<file path="src/rtl/cpu_out_buffer.sv">
// Capture FIFO for the CPU output port: stores every out_signal word, drains via valid/ready.
// Tracks CPU halt and raises done once halted and every captured word has been read.
module cpu_out_buffer #(
  parameter int DEPTH = 16,
  parameter int WIDTH = 64
) (
  input  logic                     clk,
  input  logic                     reset,
  input  logic                     out_signal,
  input  logic [WIDTH-1:0]         out_data,
  input  logic                     halt,
  input  logic                     rd_ready,
  output logic                     rd_valid,
  output logic [WIDTH-1:0]         rd_data,
  output logic [$clog2(DEPTH):0]   count,
  output logic                     full,
  output logic                     empty,
  output logic                     overflow,
  input  logic                     clr_overflow,
  output logic                     done
);

  localparam int AW = $clog2(DEPTH);
  localparam logic [AW:0]   CNT_FULL = (AW+1)'(DEPTH);
  localparam logic [AW:0]   CNT_ONE  = (AW+1)'(1);
  localparam logic [AW-1:0] PTR_ONE  = AW'(1);

  typedef enum logic [1:0] {ST_RUN, ST_DRAIN, ST_DONE} state_t;

  state_t           r_state;
  state_t           w_state_nxt;
  logic [WIDTH-1:0] r_mem [DEPTH];
  logic [AW-1:0]    r_wp;
  logic [AW-1:0]    r_rp;
  logic [AW:0]      r_count;
  logic [AW:0]      w_count_nxt;
  logic             r_overflow;
  logic             w_push;
  logic             w_pop;
  logic             w_push_acc;
  logic             w_drop;

  assign count    = r_count;
  assign full     = (r_count == CNT_FULL);
  assign empty    = (r_count == '0);
  assign rd_valid = !empty;
  assign rd_data  = empty ? '0 : r_mem[r_rp];
  assign overflow = r_overflow;
  assign done     = (r_state == ST_DONE);

  assign w_push     = out_signal && (r_state == ST_RUN);
  assign w_pop      = rd_valid && rd_ready;
  // A pop in the same cycle frees the slot, so a full FIFO still takes the push.
  assign w_push_acc = w_push && (!full || w_pop);
  assign w_drop     = w_push && full && !w_pop;

  always_comb begin
    w_count_nxt = r_count;
    if (w_push_acc && !w_pop)
      w_count_nxt = r_count + CNT_ONE;
    else if (!w_push_acc && w_pop)
      w_count_nxt = r_count - CNT_ONE;
  end

  always_comb begin
    w_state_nxt = r_state;
    case (r_state)
      ST_RUN: begin
        if (halt)
          w_state_nxt = (w_count_nxt == '0) ? ST_DONE : ST_DRAIN;
      end
      ST_DRAIN: begin
        if (w_count_nxt == '0)
          w_state_nxt = ST_DONE;
      end
      ST_DONE:  w_state_nxt = ST_DONE;
      default:  w_state_nxt = ST_RUN;
    endcase
  end

  always_ff @(posedge clk or negedge reset) begin
    if (!reset) begin
      r_state    <= ST_RUN;
      r_wp       <= '0;
      r_rp       <= '0;
      r_count    <= '0;
      r_overflow <= 1'b0;
    end else begin
      r_state <= w_state_nxt;
      r_count <= w_count_nxt;
      if (w_push_acc)
        r_wp <= r_wp + PTR_ONE;
      if (w_pop)
        r_rp <= r_rp + PTR_ONE;
      // A fresh drop outranks a simultaneous clear.
      if (w_drop)
        r_overflow <= 1'b1;
      else if (clr_overflow)
        r_overflow <= 1'b0;
    end
  end

  always_ff @(posedge clk) begin
    if (w_push_acc)
      r_mem[r_wp] <= out_data;
  end

endmodule
</file>
<file path="config.mk">
export PLATFORM = ihp-sg13g2
export DESIGN_NAME = cpu_out_buffer
export DESIGN_NICKNAME = d
export VERILOG_FILES = /design/src/rtl/cpu_out_buffer.sv
export SDC_FILE = /design/constraint.sdc
export NUM_CORES = 1
export LEC_CHECK = 0
export ABC_CLOCK_PERIOD_IN_PS = 3580
export BUFFER_PORTS_ARGS = -buffer_cell sg13g2_buf_4
export CAP_MARGIN = 20
export CELL_PAD_IN_SITES_DETAIL_PLACEMENT = 1
export CELL_PAD_IN_SITES_GLOBAL_PLACEMENT = 2
export CORE_MARGIN = 18
export CORE_UTILIZATION = 53
export DETAILED_ROUTE_END_ITERATION = 10
export HOLD_SLACK_MARGIN = 0.15
export PLACE_DENSITY = 0.85
export SLEW_MARGIN = 20
export SYNTH_ARGS = -nofsm -noshare
export SYNTH_HDL_FRONTEND = slang
export SYNTH_SLANG_ARGS = --single-unit
</file>
<file path="constraint.sdc">
create_clock -name clk -period 3.58 [get_ports clk]
set_clock_uncertainty 0.15 [all_clocks]
set_input_delay 0.358 -clock clk [delete_from_list [all_inputs] [get_ports clk]]
set_output_delay 0.358 -clock clk [all_outputs]
set_load 0.05 [all_outputs]
</file>
<file path="ihp-sg13g2_excerpts/config.mk">
# From ihp-sg13g2/config.mk (excerpt)
# A value set with ?= is a default, which the design's own settings replace.
export DONT_USE_CELLS += \
sg13g2_lgcp_1 \
sg13g2_sighold \
sg13g2_slgcp_1 \
sg13g2_dfrbp_2
export CORE_MARGIN ?= 17.5
export PLACE_DENSITY ?= 0.65
export MIN_ROUTING_LAYER    ?= Metal2
export MAX_ROUTING_LAYER    ?= Metal5
</file>
<file path="ihp-sg13g2_excerpts/tech.lef">
# From ihp-sg13g2/lef/sg13g2_tech.lef (excerpt)
LAYER Metal2
  TYPE ROUTING ;
  DIRECTION VERTICAL ;
  PITCH 0.48 ;
  WIDTH 0.20 ;
END Metal2
LAYER Metal3
  TYPE ROUTING ;
  DIRECTION HORIZONTAL ;
  PITCH 0.42 ;
  WIDTH 0.20 ;
END Metal3
LAYER Metal4
  TYPE ROUTING ;
  DIRECTION VERTICAL ;
  PITCH 0.48 ;
  WIDTH 0.20 ;
END Metal4
LAYER Metal5
  TYPE ROUTING ;
  DIRECTION HORIZONTAL ;
  PITCH 0.42 ;
  WIDTH 0.20 ;
END Metal5
# From ihp-sg13g2/lef/sg13g2_stdcell.lef (excerpt)
SITE CoreSite
  CLASS CORE ;
  SIZE 0.48 BY 3.78 ;
END CoreSite
</file>
<file path="ihp-sg13g2_excerpts/setRC.tcl">
# From ihp-sg13g2/setRC.tcl (excerpt)
# kohm/um and pF/um, for estimates until the routed wires are extracted.
set_layer_rc -layer Metal2 -resistance 2.53519E-03 -capacitance 1.69121E-04
set_layer_rc -layer Metal3 -resistance 1.54329E-03 -capacitance 1.82832E-04
set_layer_rc -layer Metal4 -resistance 6.31424E-04 -capacitance 1.66454E-04
set_layer_rc -layer Metal5 -resistance 6.84051E-04 -capacitance 8.57431E-05
set_wire_rc -signal -resistance 2.07259E-03 -capacitance 1.73072E-04
set_wire_rc -clock -resistance 2.48603E-03 -capacitance 1.44812E-04
</file>
<file path="ihp-sg13g2_excerpts/cells.lib">
/* Parts of the Liberty data used for synthesis and timing (excerpt, values as in the source).
   Cells: for some kinds of gate, the type with the most instances after synthesis of run 1. Some
   cells of the worst setup path after layout of run 1 are included. Some of that path's arcs have
   their delay table, with only the index points near the path's slews and loads. Further tables are
   examples, with their first few index points only. Other cells, attributes and tables are omitted.
   */
/* ihp-sg13g2/lib/sg13g2_stdcell_typ_1p20V_25C.lib */
library (sg13g2_stdcell_typ_1p20V_25C) {
  delay_model : table_lookup;
  capacitive_load_unit (1,pf);
  leakage_power_unit : "1pW";
  time_unit : "1ns";
  voltage_unit : "1V";
  nom_temperature : 25;
  nom_voltage : 1.2;
  operating_conditions (sg13g2_stdcell_typ_1p20V_25C) {
    process : 1;
    temperature : 25;
    voltage : 1.2;
  }
  power_lut_template (POWER_7x7ds1) {
    variable_1 : input_transition_time;
    variable_2 : total_output_net_capacitance;
  }
  lu_table_template (TIMING_DELAY_7x7ds1) {
    variable_1 : input_net_transition;
    variable_2 : total_output_net_capacitance;
  }
  power_lut_template (passive_POWER_7x1ds1) {
    variable_1 : input_transition_time;
  }
  cell (sg13g2_and2_1) {
    area : 9.072;
    pin (X) {
      direction : "output";
      function : "(A*B)";
      timing () {
        related_pin : "B";
        timing_sense : positive_unate;
        timing_type : combinational;
        cell_fall (TIMING_DELAY_7x7ds1) {
          index_1 ("0.0186, 0.0966");
          index_2 ("0.001, 0.0234, 0.039");
          values ( \
            "0.0614448, 0.117965, 0.153018", \
            "0.0973659, 0.155017, 0.190214" \
          );
        }
      }
    }
    pin (A) {
      direction : "input";
      capacitance : 0.00254256;
    }
    pin (B) {
      direction : "input";
      capacitance : 0.00253612;
    }
  }
  cell (sg13g2_buf_1) {
    area : 7.2576;
    cell_leakage_power : 110.317;
    pin (X) {
      direction : "output";
      function : "A";
      timing () {
        related_pin : "A";
        timing_sense : positive_unate;
        timing_type : combinational;
        cell_rise (TIMING_DELAY_7x7ds1) {
          index_1 ("0.174, 0.3294");
          index_2 ("0.0648, 0.108");
          values ( \
            "0.286279, 0.406452", \
            "0.317797, 0.437829" \
          );
        }
      }
    }
    pin (A) {
      direction : "input";
      capacitance : 0.00226339;
    }
  }
  cell (sg13g2_buf_2) {
    area : 9.072;
    pin (X) {
      direction : "output";
      function : "A";
      timing () {
        related_pin : "A";
        timing_sense : positive_unate;
        timing_type : combinational;
        cell_rise (TIMING_DELAY_7x7ds1) {
          index_1 ("0.0186, 0.0966, 0.174, 0.3294, 0.6408");
          index_2 ("0.001, 0.0468, 0.078, 0.1296");
          values ( \
            "0.0560683, 0.126202, 0.169967, 0.241918", \
            "0.0935084, 0.164723, 0.20844, 0.280341", \
            "0.117733, 0.190429, 0.234213, 0.306203", \
            "0.152792, 0.229717, 0.272788, 0.344359", \
            "0.200937, 0.287749, 0.330368, 0.401223" \
          );
        }
      }
    }
    pin (A) {
      direction : "input";
      capacitance : 0.00261926;
    }
  }
  cell (sg13g2_buf_4) {
    area : 14.5152;
    pin (X) {
      direction : "output";
      function : "A";
      timing () {
        related_pin : "A";
        timing_sense : positive_unate;
        timing_type : combinational;
        cell_fall (TIMING_DELAY_7x7ds1) {
          index_1 ("0.0186, 0.0966");
          index_2 ("0.001, 0.0936");
          values ( \
            "0.0624446, 0.126646", \
            "0.0998451, 0.165055" \
          );
        }
      }
    }
    pin (A) {
      direction : "input";
      capacitance : 0.00370215;
    }
  }
  cell (sg13g2_dfrbpq_1) {
    area : 48.9888;
    cell_leakage_power : 510.516;
    pin (Q) {
      direction : "output";
      function : "IQ";
      timing () {
        related_pin : "CLK";
        timing_sense : non_unate;
        timing_type : rising_edge;
        cell_rise (TIMING_DELAY_7x7ds1) {
          index_1 ("0.0186, 0.0966");
          index_2 ("0.0648, 0.108, 0.18");
          values ( \
            "0.336742, 0.456284, 0.655461", \
            "0.374646, 0.494267, 0.693571" \
          );
        }
      }
    }
    pin (CLK) {
      direction : "input";
      capacitance : 0.00276968;
      internal_power () {
        rise_power (passive_POWER_7x1ds1) {
          index_1 ("0.0186, 0.0966, 0.174");
          values ( \
            "0.0110468, 0.0106605, 0.0106869" \
          );
        }
      }
    }
    pin (D) {
      direction : "input";
      capacitance : 0.00141962;
    }
    pin (RESET_B) {
      direction : "input";
      capacitance : 0.00508666;
    }
    ff (IQ,IQN) {
      clear : "RESET_B'";
      clocked_on : "CLK";
      next_state : "D";
    }
  }
  cell (sg13g2_mux2_1) {
    area : 18.144;
    cell_leakage_power : 246.339;
    pin (X) {
      direction : "output";
      function : "(!S*A0)+(S*A1)";
      internal_power () {
        related_pin : "S";
        rise_power (POWER_7x7ds1) {
          index_1 ("0.0186, 0.0966, 0.174");
          index_2 ("0.001, 0.0234, 0.039");
          values ( \
            "0.00907677, 0.00945737, 0.00948487", \
            "0.00898543, 0.00934673, 0.00940513", \
            "0.00895423, 0.00924473, 0.00930633" \
          );
        }
      }
    }
    pin (A0) {
      direction : "input";
      capacitance : 0.00278055;
    }
    pin (A1) {
      direction : "input";
      capacitance : 0.00288461;
    }
    pin (S) {
      direction : "input";
      capacitance : 0.00505031;
    }
  }
  cell (sg13g2_mux4_1) {
    area : 38.1024;
    pin (X) {
      direction : "output";
      function : "(A0*(!S0*!S1))+(A1*(S0*!S1))+(A2*(!S0*S1))+(A3*(S0*S1))";
      timing () {
        related_pin : "A3";
        timing_sense : positive_unate;
        timing_type : combinational;
        cell_fall (TIMING_DELAY_7x7ds1) {
          index_1 ("0.0186, 0.0966");
          index_2 ("0.001, 0.0234");
          values ( \
            "0.171646, 0.252591", \
            "0.202228, 0.283032" \
          );
        }
      }
    }
    pin (A0) {
      direction : "input";
      capacitance : 0.0027824;
    }
    pin (A1) {
      direction : "input";
      capacitance : 0.00275974;
    }
    pin (A2) {
      direction : "input";
      capacitance : 0.00278105;
    }
    pin (A3) {
      direction : "input";
      capacitance : 0.00284281;
    }
    pin (S0) {
      direction : "input";
      capacitance : 0.00824878;
    }
    pin (S1) {
      direction : "input";
      capacitance : 0.00501805;
    }
  }
}
</file>
The excerpt's cells in the synthesized netlist of run 1
{"cell_type": "dfrbpq_1", "n": 1040, "total_area_um2": 50948.4}
{"cell_type": "mux2_1", "n": 1025, "total_area_um2": 18597.6}
{"cell_type": "mux4_1", "n": 320, "total_area_um2": 12192.8}
{"cell_type": "buf_1", "n": 182, "total_area_um2": 1320.9}
{"cell_type": "and2_1", "n": 66, "total_area_um2": 598.8}
{"cell_type": "buf_2", "n": 47, "total_area_um2": 426.4}
{"cell_type": "buf_4", "n": 35, "total_area_um2": 508.0}
{"cell_type": "types not in the excerpt (27)", "n": 188, "total_area_um2": 3521.7}
{"cell_type": "all cells", "n": 2903, "total_area_um2": 88114.4}

Slew, load and delay along the final worst setup path of run 1
Extracted parasitics: loads include the wires, and delays are computed at the effective capacitance, not at the whole load.
{"block": "layout_launch", "path_kind": "reg-to-output", "launch_clk_at_ns": 0.3998}
{"cell_type": "dfrbpq_1", "arc": "CLK->Q", "edges": "rise->rise", "input_wire_delay_ns": 0.0000, "input_slew_ns": 0.0228, "load_pF": 0.0812, "arc_delay_ns": 0.3830, "t_out_ns": 0.7828}
{"cell_type": "buf_2", "arc": "A->X", "edges": "rise->rise", "input_wire_delay_ns": 0.0019, "input_slew_ns": 0.3313, "load_pF": 0.0324, "arc_delay_ns": 0.2053, "t_out_ns": 0.9899}
{"cell_type": "buf_2", "arc": "A->X", "edges": "rise->rise", "input_wire_delay_ns": 0.0011, "input_slew_ns": 0.0825, "load_pF": 0.0870, "arc_delay_ns": 0.2124, "t_out_ns": 1.2034}
{"cell_type": "buf_1", "arc": "A->X", "edges": "rise->rise", "input_wire_delay_ns": 0.0024, "input_slew_ns": 0.1822, "load_pF": 0.1064, "arc_delay_ns": 0.4027, "t_out_ns": 1.6086}
{"cell_type": "mux4_1", "arc": "S0->X", "edges": "rise->fall", "input_wire_delay_ns": 0.0010, "input_slew_ns": 0.4344, "load_pF": 0.0168, "arc_delay_ns": 0.3722, "t_out_ns": 1.9818}
{"cell_type": "mux4_1", "arc": "A3->X", "edges": "fall->fall", "input_wire_delay_ns": 0.0005, "input_slew_ns": 0.0896, "load_pF": 0.0104, "arc_delay_ns": 0.2334, "t_out_ns": 2.2156}
{"cell_type": "and2_1", "arc": "B->X", "edges": "fall->fall", "input_wire_delay_ns": 0.0002, "input_slew_ns": 0.0666, "load_pF": 0.0108, "arc_delay_ns": 0.1085, "t_out_ns": 2.3243}
{"cell_type": "buf_4", "arc": "A->X", "edges": "fall->fall", "input_wire_delay_ns": 0.0002, "input_slew_ns": 0.0448, "load_pF": 0.0583, "arc_delay_ns": 0.1139, "t_out_ns": 2.4384}
{"block": "layout_capture", "arrival_ns": 2.4399, "required_ns": 3.0720, "slack_ns": 0.6321}

==> metrics.txt, run 1 <==
worst path buffer plus inverter count 4; Root Buffer buf_16; CP cell instances buf_2, buf_2, buf_1, mux4_1, mux4_1, and2_1, buf_4; Max-Cap Viols 0; Die Width 444 um; mux cell area share after synthesis 0.349; Design Power 47,700 uW; via count 27,200; drt total wl 170,000 um; Fillers 8,468; top post-synthesis cells by count dfrbpq_1, mux2_1, mux4_1, buf_1, and2_1; maximum clock insertion buffer count 4; Final Hold Viols 0; area delta synth->final 19.9%; initial antenna violation count 0; htree depth 5; DIE AREA 197,000 sq um; CP Class flop to output pin; maximum fanout along the worst path 8; I/O pin total 144; crit path launch type flop; Final #Nets 4,485; CORE AREA 165,000 sq um; outcome finished, violations left; pwr dens 452 nW/um^2; DR iter-0 viols 1,198; fin crit share 0.823; clk sinks 1,040; tapcell count 0; critical path capture point type output pin; Setup TNS 0 ns; Metal2 WL 96,400 um; failing checks max-fanout violations; share of cells above drive strength 1 0.0913; slowest stage delay, CP 0.40 ns; Starting Density 0.535; remaining routing DRC violations 0; Max Fclk 0.339 GHz; Metal4 wire len 1960 um; Max VDD drop 9.43 mV; final worst slack 0.632 ns; via/cell ratio 6.16; GP Congestion 0.461; post-synth cell types 34; area fraction of the dominant cell type after synthesis 0.578; YS warnings 1; largest net degree at the start of global routing 17; Metal3 Routed Length 71,200 um; Synth Flop Type dfrbpq_1; Worst path top cell family by delay buffers and inverters; Hold WC Path Type flop to flop; cts bufs inserted 179; top-count cell post-synth dfrbpq_1; xor/xnor cell area share of the yosys netlist 0.00165; CP max stage cell buf_1; post-layout minimum cycle time 2.95 ns; leakage 4.14 uW; Die Span Y 444 um; final hold slack 0.164 ns; #FFs+latches synth 1,040; CTS tree done; Worst EP arrival 2.44 ns; worst r2r src count[1]; max-fanout violation count 2; hpwl dp 125,000 um; Port Buffer Count 143; Gate Count Post-Synth 2,903; Clock Pin Slew Worst Setup and Hold Paths 0.02 ns; post_cts resized 0; post-synthesis compound-gate area fraction 0.00222; num rows 107; RSZ-0062 raised after global routing false; Place WS 0.836 ns; WL/cell 38.4 um; grt total ovfl 0; number of global-route vias before repair 30,900; Synth area leader dfrbpq_1; CP startpoint r_rp[0]; Crit path required time 3.07 ns; hold wc startpoint r_mem[9][23]; Worst-Skew Late Latency 0.41 ns; ANT nets after route 0; Slew Limit Fails 0; GRT Total Usage 0.111; Slew headroom 0.801; first-pass GRT wire length 254,000 um; synth top area cells dfrbpq_1, mux2_1, mux4_1; worst slew pin tran 0.499 ns; simple-gate share of the synthesized area 0.0143; sequential element share of the synthesized area 0.578; Avg Cell Area, Syn 30.4 sq um; Netlist Area Pre-Place 88,100 sq um; setup violators final 0; first-pass detailed-route iteration total 4; largest family of logic cells by synthesized area multiplexers
-- layout make-up --
| class | instances | area, sq um | share of cell area |
|---|---|---|---|
| Multi-Input combinational cell | 1505 | 32400 | 0.307 |
| Clock buffer | 181 | 8210 | 0.0777 |
| Timing Repair Buffer | 655 | 6610 | 0.0626 |
| Sequential cell | 1040 | 50900 | 0.482 |
| Inverter | 10 | 54.4 | 0.000515 |
| Antenna cell | 1 | 5.44 | 0.0000515 |
| Tie cell | 1024 | 7430 | 0.0703 |
-- state kept, by name, indices dropped and copies added, names as in the netlist --
name	count
count	5
r_wp	4
r_state	2
r_rp	4
overflow	1
r_mem	1024
-- layout by cell type, fill, tap and decap left out, drive strengths merged --
master	n
dfrbpq	1040
mux2	1025
tiehi	1024
buf	767
mux4	320
dlygate4sd3	69
and2	66
nand2	14
nor2	11
inv	10
xnor2	10
nand3	9
nor3	9
nand2b	6
a21o	5
o21ai	5
nor2b	5
or2	4
a21oi	4
nor4	4
a22oi	2
a221oi	2
antennanp	1
and4	1
and3	1
nand4	1
or4	1
-- metal layers --
layer / vias up / part of all wire / global-route usage
Metal5: - / 0.000065 / 0
Metal4: 2 / 0.012 / 0.00114
Metal3: 243 / 0.42 / 0.170
Metal2: 13000 / 0.57 / 0.283
Metal1: 13900 / - / -
-- power breakdown --
| part | internal (uW) | switching (uW) |
|---|---|---|
| logic | 7800 | 5190 |
| registers | 22000 | 1740 |
| clock network | 7360 | 3580 |
-- path summary, 6_finish.rpt --
| check | to | slack [ns] | cells after the start |
|---|---|---|---|
| max | rd_data[35] | 0.63 | 7 |
| min | r_mem[9][23] | 0.16 | 1 |
| max reg2reg | r_mem[6][29] | 1.01 | 8 |
| min in group asynchronous | r_state[1] | 0.36 | 2 |
| max in group asynchronous | r_wp[3] | 2.37 | 4 |
| min reg2reg | r_mem[9][23] | 0.16 | 1 |
-- through the flow --
stage | utilization | cells | cell area (sq um)
3_3_place_gp | 0.585 | 4165 | 96300
5_1_grt | 0.642 | 4415 | 106000
3_5_place_dp | 0.585 | 4165 | 96300
6_report | 0.642 | 4416 | 106000
2_1_floorplan | - | 3926 | 95500
4_1_cts | 0.642 | 4415 | 106000
-- cells by family (layout without fill, tap and decap cells) --
kind of cell	after synthesis	after routing
multiplexers	1345	1345
flip-flops	1040	1040
AND/OR/NAND/NOR	132	132
buffers and inverters	357	846
AO/OA/AOI/OAI	18	18
other	1	1025
XOR/XNOR	10	10
-- repair_timing --
action,CTS,global route
hold buffers,69,0
hold endpoints to repair,711,0
setup buffers,0,0
(Power assumes the default switching activity.)
==> inputs of run 2 (changes only) <==
--- a/config.mk
+++ b/config.mk
@@ -5,16 +5,17 @@
 export SDC_FILE = /design/constraint.sdc
 export NUM_CORES = 1
 export LEC_CHECK = 0
-export ABC_CLOCK_PERIOD_IN_PS = 3580
+export ABC_AREA = 1
+export ABC_CLOCK_PERIOD_IN_PS = 2800
 export BUFFER_PORTS_ARGS = -buffer_cell sg13g2_buf_4
 export CAP_MARGIN = 20
 export CELL_PAD_IN_SITES_DETAIL_PLACEMENT = 1
 export CELL_PAD_IN_SITES_GLOBAL_PLACEMENT = 2
 export CORE_MARGIN = 18
-export CORE_UTILIZATION = 53
+export CORE_UTILIZATION = 43
 export DETAILED_ROUTE_END_ITERATION = 10
 export HOLD_SLACK_MARGIN = 0.15
-export PLACE_DENSITY = 0.85
+export PLACE_DENSITY = 0.79
 export SLEW_MARGIN = 20
 export SYNTH_ARGS = -nofsm -noshare
 export SYNTH_HDL_FRONTEND = slang
==> constraint.sdc (replaced) <==
create_clock -name clk -period 2.8 [get_ports clk]
set_clock_uncertainty 0.15 [all_clocks]
set_input_delay 0.28 -clock clk [delete_from_list [all_inputs] [get_ports clk]]
set_output_delay 0.28 -clock clk [all_outputs]
set_load 0.05 [all_outputs]
==> metrics.txt, run 2 <==
mux cell area share after synthesis 0.000968 (-0.348); DIE AREA 253,000 sq um (+28%); Max VDD drop 19.5 mV (+110%); Hold WC Path Type flop to flop; num rows 123 (+15%); Die Span Y 503 um (+13%); leakage 6.17 uW (+49%); clk sinks 1,040 (unchanged); drt total wl 227,000 um (+34%); Reg2Reg Depth 13 (+5); tapcell count 0 (unchanged); Gate Count Post-Synth 5,413 (+86%); GP Congestion 0.457 (-0.82%); max-fanout violation count 1 (-1); Most flops, register r_mem; Inserted Diodes 0 (-1); highest-count cells in the layout ignoring fill and taps dfrbpq_1, o21ai_1, tiehi; CTS tree done; Crit path required time 2.37 ns (-0.70 ns); Max Fclk 0.392 GHz; area fraction of the dominant cell type after synthesis 0.544 (-0.0345); fin crit share 0.912; Clock Pin Slew Worst Setup and Hold Paths 0.02 ns (about the same); first-pass detailed-route iteration total 5 (+1); max reg flops 1,024 (unchanged); Design Power 45,500 uW (-4.6%); YS warnings 1 (unchanged); # placed instances 6,890 (+65%); hpwl dp 162,000 um (+30%); top-count cell post-synth dfrbpq_1; final hold slack 0.141 ns (-0.0223 ns); remaining routing DRC violations 0 (unchanged); grt total ovfl 0 (unchanged); initial antenna violation count 0 (unchanged); CP Class flop to output pin; via count 43,600 (+60%); post-synth cell types 31 (-8.8%); most common cell after layout, fill and taps aside dfrbpq_1; post-synthesis compound-gate area fraction 0.134 (+0.132); Root Buffer buf_16; htree depth 5 (unchanged); outcome finished, violations left; largest net degree at the start of global routing 17 (unchanged); maximum clock insertion buffer count 4 (unchanged); WL/cell 29.4 um (-23%); Worst EP arrival 2.12 ns (-0.32 ns); area delta synth->final 27.8%; failing checks max-fanout violations; Max-Cap Viols 0 (unchanged); Netlist Area Pre-Place 93,700 sq um (+6.3%); Die Width 503 um (+13%); first-pass GRT wire length 345,000 um (+36%); simple-gate share of the synthesized area 0.219 (+0.204); maximum fanout along the worst path 8 (unchanged); worst slew pin tran 0.444 ns (-0.0552 ns); I/O pin total 144 (unchanged); Avg Cell Area, Syn 17.3 sq um (-43%); #FFs+latches synth 1,040 (unchanged); GRT Total Usage 0.114 (+0.00366); setup violators final 0 (unchanged); ANT nets after route 0 (unchanged); top post-synthesis cells by count dfrbpq_1, o21ai_1, nand2_1, nand3_1, nand2b_1; Starting Density 0.432 (-0.103); CORE AREA 217,000 sq um (+32%); largest family of logic cells by synthesized area simple AND/OR/NAND/NOR gates; Worst-Skew Late Latency 0.42 ns (about the same); pwr dens 380 nW/um^2 (-16%); Final Hold Viols 0 (unchanged); post-layout minimum cycle time 2.55 ns; xor/xnor cell area share of the yosys netlist 0.000929 (-0.000718); cts bufs inserted 179 (unchanged); hold path cells 2 (+1); RSZ-0062 raised after global routing true; Port Buffer Count 143 (unchanged); number of global-route vias before repair 47,200 (+53%); Slew Limit Fails 0 (unchanged); Synth Flop Type dfrbpq_1; DR iter-0 viols 1,786 (+49%); share of cells above drive strength 1 0.105 (+0.0135); Final #Nets 7,789 (+74%); Fillers 14,200 (+68%); via/cell ratio 5.64 (-8.4%); critical path capture point type output pin; crit path launch type flop; Non-Filler Instances 7,719 (+75%); Slew headroom 0.823 (+0.0220); Synth area leader dfrbpq_1; sequential element share of the synthesized area 0.544 (-0.0345); synth top area cells dfrbpq_1, o21ai_1, nand2_1
[run 2: changes by cell type after synthesis, moves of 41 or more]
cell / delta
nand3_1: +617
and2_1: -65
buf_16: +41
mux4_1: -320
nand2_2: +243
o21ai_1: +1025
buf_2: +43
nand2_1: +966
nand2b_1: +494
a22oi_1: +87
inv_1: +80
mux2_1: -1020
a21oi_1: +227
buf_8: +87
[run 2: cell families (layout without fill, tap and decap cells)]
group	count (synthesis)	in the layout
flops	1040	1040
compound gates	1360	1360
buf+inv	607	1890
xor+xnor	6	6
mux	5	5
simple gates	2394	2394
other cells	1	1024
[run 2: final cells by class]
type                    instances  area, sq um  area share
clock buffers                 181         8210      0.0686
inverters                      92          513     0.00429
multi-input cells            3765        33200       0.278
flip-flops and latches       1040        50900       0.426
tie cells                    1024         7430      0.0621
repair buffers               1617        19400       0.162
[run 2: final timing paths]
path | startpoint | end | slack [ns]
worst max-delay path | r_rp[1] | rd_data[21] | 0.25
worst min register to register | r_mem[1][59] | r_mem[1][59] | 0.14
worst min-delay path | r_mem[1][59] | r_mem[1][59] | 0.14
worst max register to register | count[0] | r_mem[12][43] | 0.28
min in group asynchronous | reset | overflow | 0.60
max in group asynchronous | reset | r_rp[1] | 1.76
[run 2: repair_timing]
item,4_1_cts,5_1_grt
gates resized for setup,20,57
hold buffers,645,0
hold endpoints to repair,901,0
setup endpoints to repair,27,54
setup buffers,0,3
pin swaps,0,1
[run 2: power breakdown]
part | total (uW) | switching [uW] | internal, uW
registers | 20300 | 59.4 | 20200
clock network | 14200 | 4790 | 9410
logic | 11000 | 7570 | 3470
[run 2: per-stage QoR]
| stage | area, sq um | TNS (ns) | setup WS, ns | util |
|---|---|---|---|---|
| after floorplan | 101000 | 0 | 1.02 | - |
| after global placement | 101000 | 0 | 0.385 | 0.465 |
| after detailed placement | 101000 | 0 | 0.359 | 0.465 |
| after CTS | 120000 | 0 | 0.00258 | 0.551 |
| after global routing | 120000 | -0.0191 | -0.00830 | 0.552 |
| final | 120000 | 0 | 0.246 | 0.552 |
[run 2: worst max-delay path: stages (launching register included)]
cell	delay (ns)
dfrbpq_1	0.20
inv_2	0.10
nor2_1	0.14
buf_8	0.14
buf_8	0.09
buf_2	0.12
buf_1	0.21
buf_2	0.19
a22oi_1	0.10
nand3_1	0.05
nand3_1	0.08
a21oi_1	0.12
buf_4	0.16
[run 2: per-layer routing]
| layer | vias to the layer above | track usage | wire [um] |
|---|---|---|---|
| Metal1 | 22600 | - | - |
| Metal2 | 20500 | 0.281 | 125000 |
| Metal3 | 443 | 0.184 | 99100 |
| Metal4 | 14 | 0.000978 | 3130 |
| Metal5 | - | 0 | 94 |
==> inputs of run 3 (changes only) <==
--- a/config.mk
+++ b/config.mk
@@ -11,11 +11,11 @@
 export CAP_MARGIN = 20
 export CELL_PAD_IN_SITES_DETAIL_PLACEMENT = 1
 export CELL_PAD_IN_SITES_GLOBAL_PLACEMENT = 2
-export CORE_MARGIN = 18
+export CORE_MARGIN = 25
 export CORE_UTILIZATION = 43
 export DETAILED_ROUTE_END_ITERATION = 10
 export HOLD_SLACK_MARGIN = 0.15
-export PLACE_DENSITY = 0.79
+export PLACE_DENSITY = 0.93
 export SLEW_MARGIN = 20
 export SYNTH_ARGS = -nofsm -noshare
 export SYNTH_HDL_FRONTEND = slang
==> metrics.txt, run 3 (synthesized netlist as in run 2, its figures left out) <==
drt total wl 230,000 um (+1.3%); Worst path top cell family by delay buffers and inverters; pwr dens 392 nW/um^2 (+3.0%); failing checks max-fanout violations; grt total ovfl 0 (unchanged); Max-Cap Viols 0 (unchanged); I/O pin total 144 (unchanged); critical path capture point type output pin; initial antenna violation count 0 (unchanged); GRT Total Usage 0.109 (-0.00523); post-layout minimum cycle time 2.63 ns (+0.0765 ns); Hold WC Path Type flop to flop; most common cell after layout, fill and taps aside dfrbpq_1; final hold slack 0.143 ns (+0.00184 ns); CP cell instances buf_1, buf_1, buf_1, a21oi_1, nand3_1, nand3_1, a21oi_1, buf_4; max reg flops 1,024 (unchanged); Worst EP arrival 2.20 ns (+0.08 ns); ANT nets after route 0 (unchanged); most used cell, CP buf_1; leakage 6.27 uW (+1.7%); Starting Density 0.432 (+0.000445); Port Buffer Count 143 (unchanged); Slew headroom 0.830 (+0.00685); setup violators final 0 (unchanged); clk sinks 1,040 (unchanged); Design Power 45,600 uW (+0.16%); CP Class flop to output pin; num rows 123 (unchanged); crit path launch type flop; Die Width 517 um (+2.8%); Root Buffer buf_16; RSZ-0062 raised after global routing true; GP Congestion 0.472 (+3.3%); area delta synth->final 24.3%; Inserted Diodes 0 (unchanged); Worst-Skew Late Latency 0.42 ns (about the same); fin crit share 0.939 (+0.0273); Slew Limit Fails 0 (unchanged); WL/cell 30.6 um (+4.0%); Max Fclk 0.380 GHz (-2.9%); number of global-route vias before repair 46,700 (-1.0%); maximum fanout along the worst path 8 (unchanged); Crit path required time 2.37 ns (about the same); CTS tree done; CP max stage cell buf_1; CORE AREA 217,000 sq um (-0.10%); Setup TNS 0 ns (unchanged); hpwl dp 163,000 um (+0.70%); share of cells above drive strength 1 0.101 (-0.00429); largest net degree at the start of global routing 17 (unchanged); Max VDD drop 12.3 mV (-37%); highest-count cells in the layout ignoring fill and taps dfrbpq_1, o21ai_1, tiehi; Post-DP Area 101,000 sq um (-0.24%); fin area 116,000 sq um (-2.7%); Most flops, register r_mem; outcome finished, violations left; maximum clock insertion buffer count 4 (unchanged); Final Hold Viols 0 (unchanged); Die Span Y 517 um (+2.8%); max-fanout violation count 1 (unchanged); first-pass detailed-route iteration total 5 (unchanged); via count 44,200 (+1.4%); Clock Pin Slew Worst Setup and Hold Paths 0.03 ns (about the same); DIE AREA 267,000 sq um (+5.6%); htree depth 5 (unchanged); cts bufs inserted 179 (unchanged); post-layout util 0.537 (-0.0146); Fillers 14,300 (+0.51%); DR iter-0 viols 2,226 (+25%); worst path buffer plus inverter count 4 (-3); tapcell count 0 (unchanged); worst slew pin tran 0.427 ns (-0.0172 ns); first-pass GRT wire length 349,000 um (+1.2%); slowest stage delay, CP 0.31 ns (+0.10 ns); via/cell ratio 5.88 (+4.1%); remaining routing DRC violations 0 (unchanged); Final #Nets 7,591 (-2.5%)
-- run 3: cell count changes in the layout (fill, tap and decap cells not counted) --
cell	delta
a21oi_1	-2
a21oi_2	+2
buf_1	+40
buf_2	-43
buf_4	-9
buf_8	-2
dlygate4sd3_1	-184
inv_1	-1
inv_2	+1
nand2_1	+2
nand2_2	-2
-- run 3: repair_timing --
action | 4_1_cts | 5_1_grt
setup endpoints to repair | 24 | 53
hold endpoints to repair | 813 | 0
hold buffers | 461 | 0
cloned | 0 | 0
gates resized for setup | 14 | 63
pin swaps | 0 | 0
setup buffers | 0 | 0
-- run 3: layer usage --
metal,global-route usage,wire (um),vias up
Metal1,-,-,22200
Metal2,0.280,128000,21100
Metal3,0.164,94600,902
Metal4,0.00382,7410,2
Metal5,0,21,-
-- run 3: tightest hold or removal path: cells and delay by family (launching register included) --
family             cells  cell delay, ns
AOI/OAI and AO/OA      1            0.04
DFF                    1            0.17
and+or+nand+nor        1            0.04
-- run 3: final timing paths --
kind / slack, ns / end / cells after the start / from
worst max-delay path: 0.17 / rd_data[38] / 8 / r_rp[2]
worst min-delay path: 0.14 / r_mem[11][58] / 2 / r_mem[11][58]
worst max register to register: 0.26 / r_mem[6][42] / 10 / count[3]
worst min register to register: 0.14 / r_mem[11][58] / 2 / r_mem[11][58]
max in group asynchronous: 1.83 / r_wp[3] / 3 / reset
min in group asynchronous: 0.55 / r_state[1] / 3 / reset
-- run 3: power by group --
part	internal, uW	switching, uW	total [uW]
Combinational	3460	7660	11100
Sequential	20200	57.5	20300
Clock	9410	4780	14200
Total	33100	12500	45600
-- run 3: area by class of cell --
cell class | instances | area (sq um) | share of cell area
clock buffers | 181 | 8210 | 0.0705
inverters | 92 | 515 | 0.00443
tie cells | 1024 | 7430 | 0.0638
multi-input cells | 3765 | 33200 | 0.285
repair buffers | 1419 | 16100 | 0.138
flip-flops and latches | 1040 | 50900 | 0.438
-- run 3: metrics by stage --
step,setup slack [ns],cells
after floorplan,1.02,6436
after global placement,0.454,6878
after detailed placement,0.354,6879
after CTS,0.00302,7521
after global routing,-0.00754,7521
final,0.169,7521
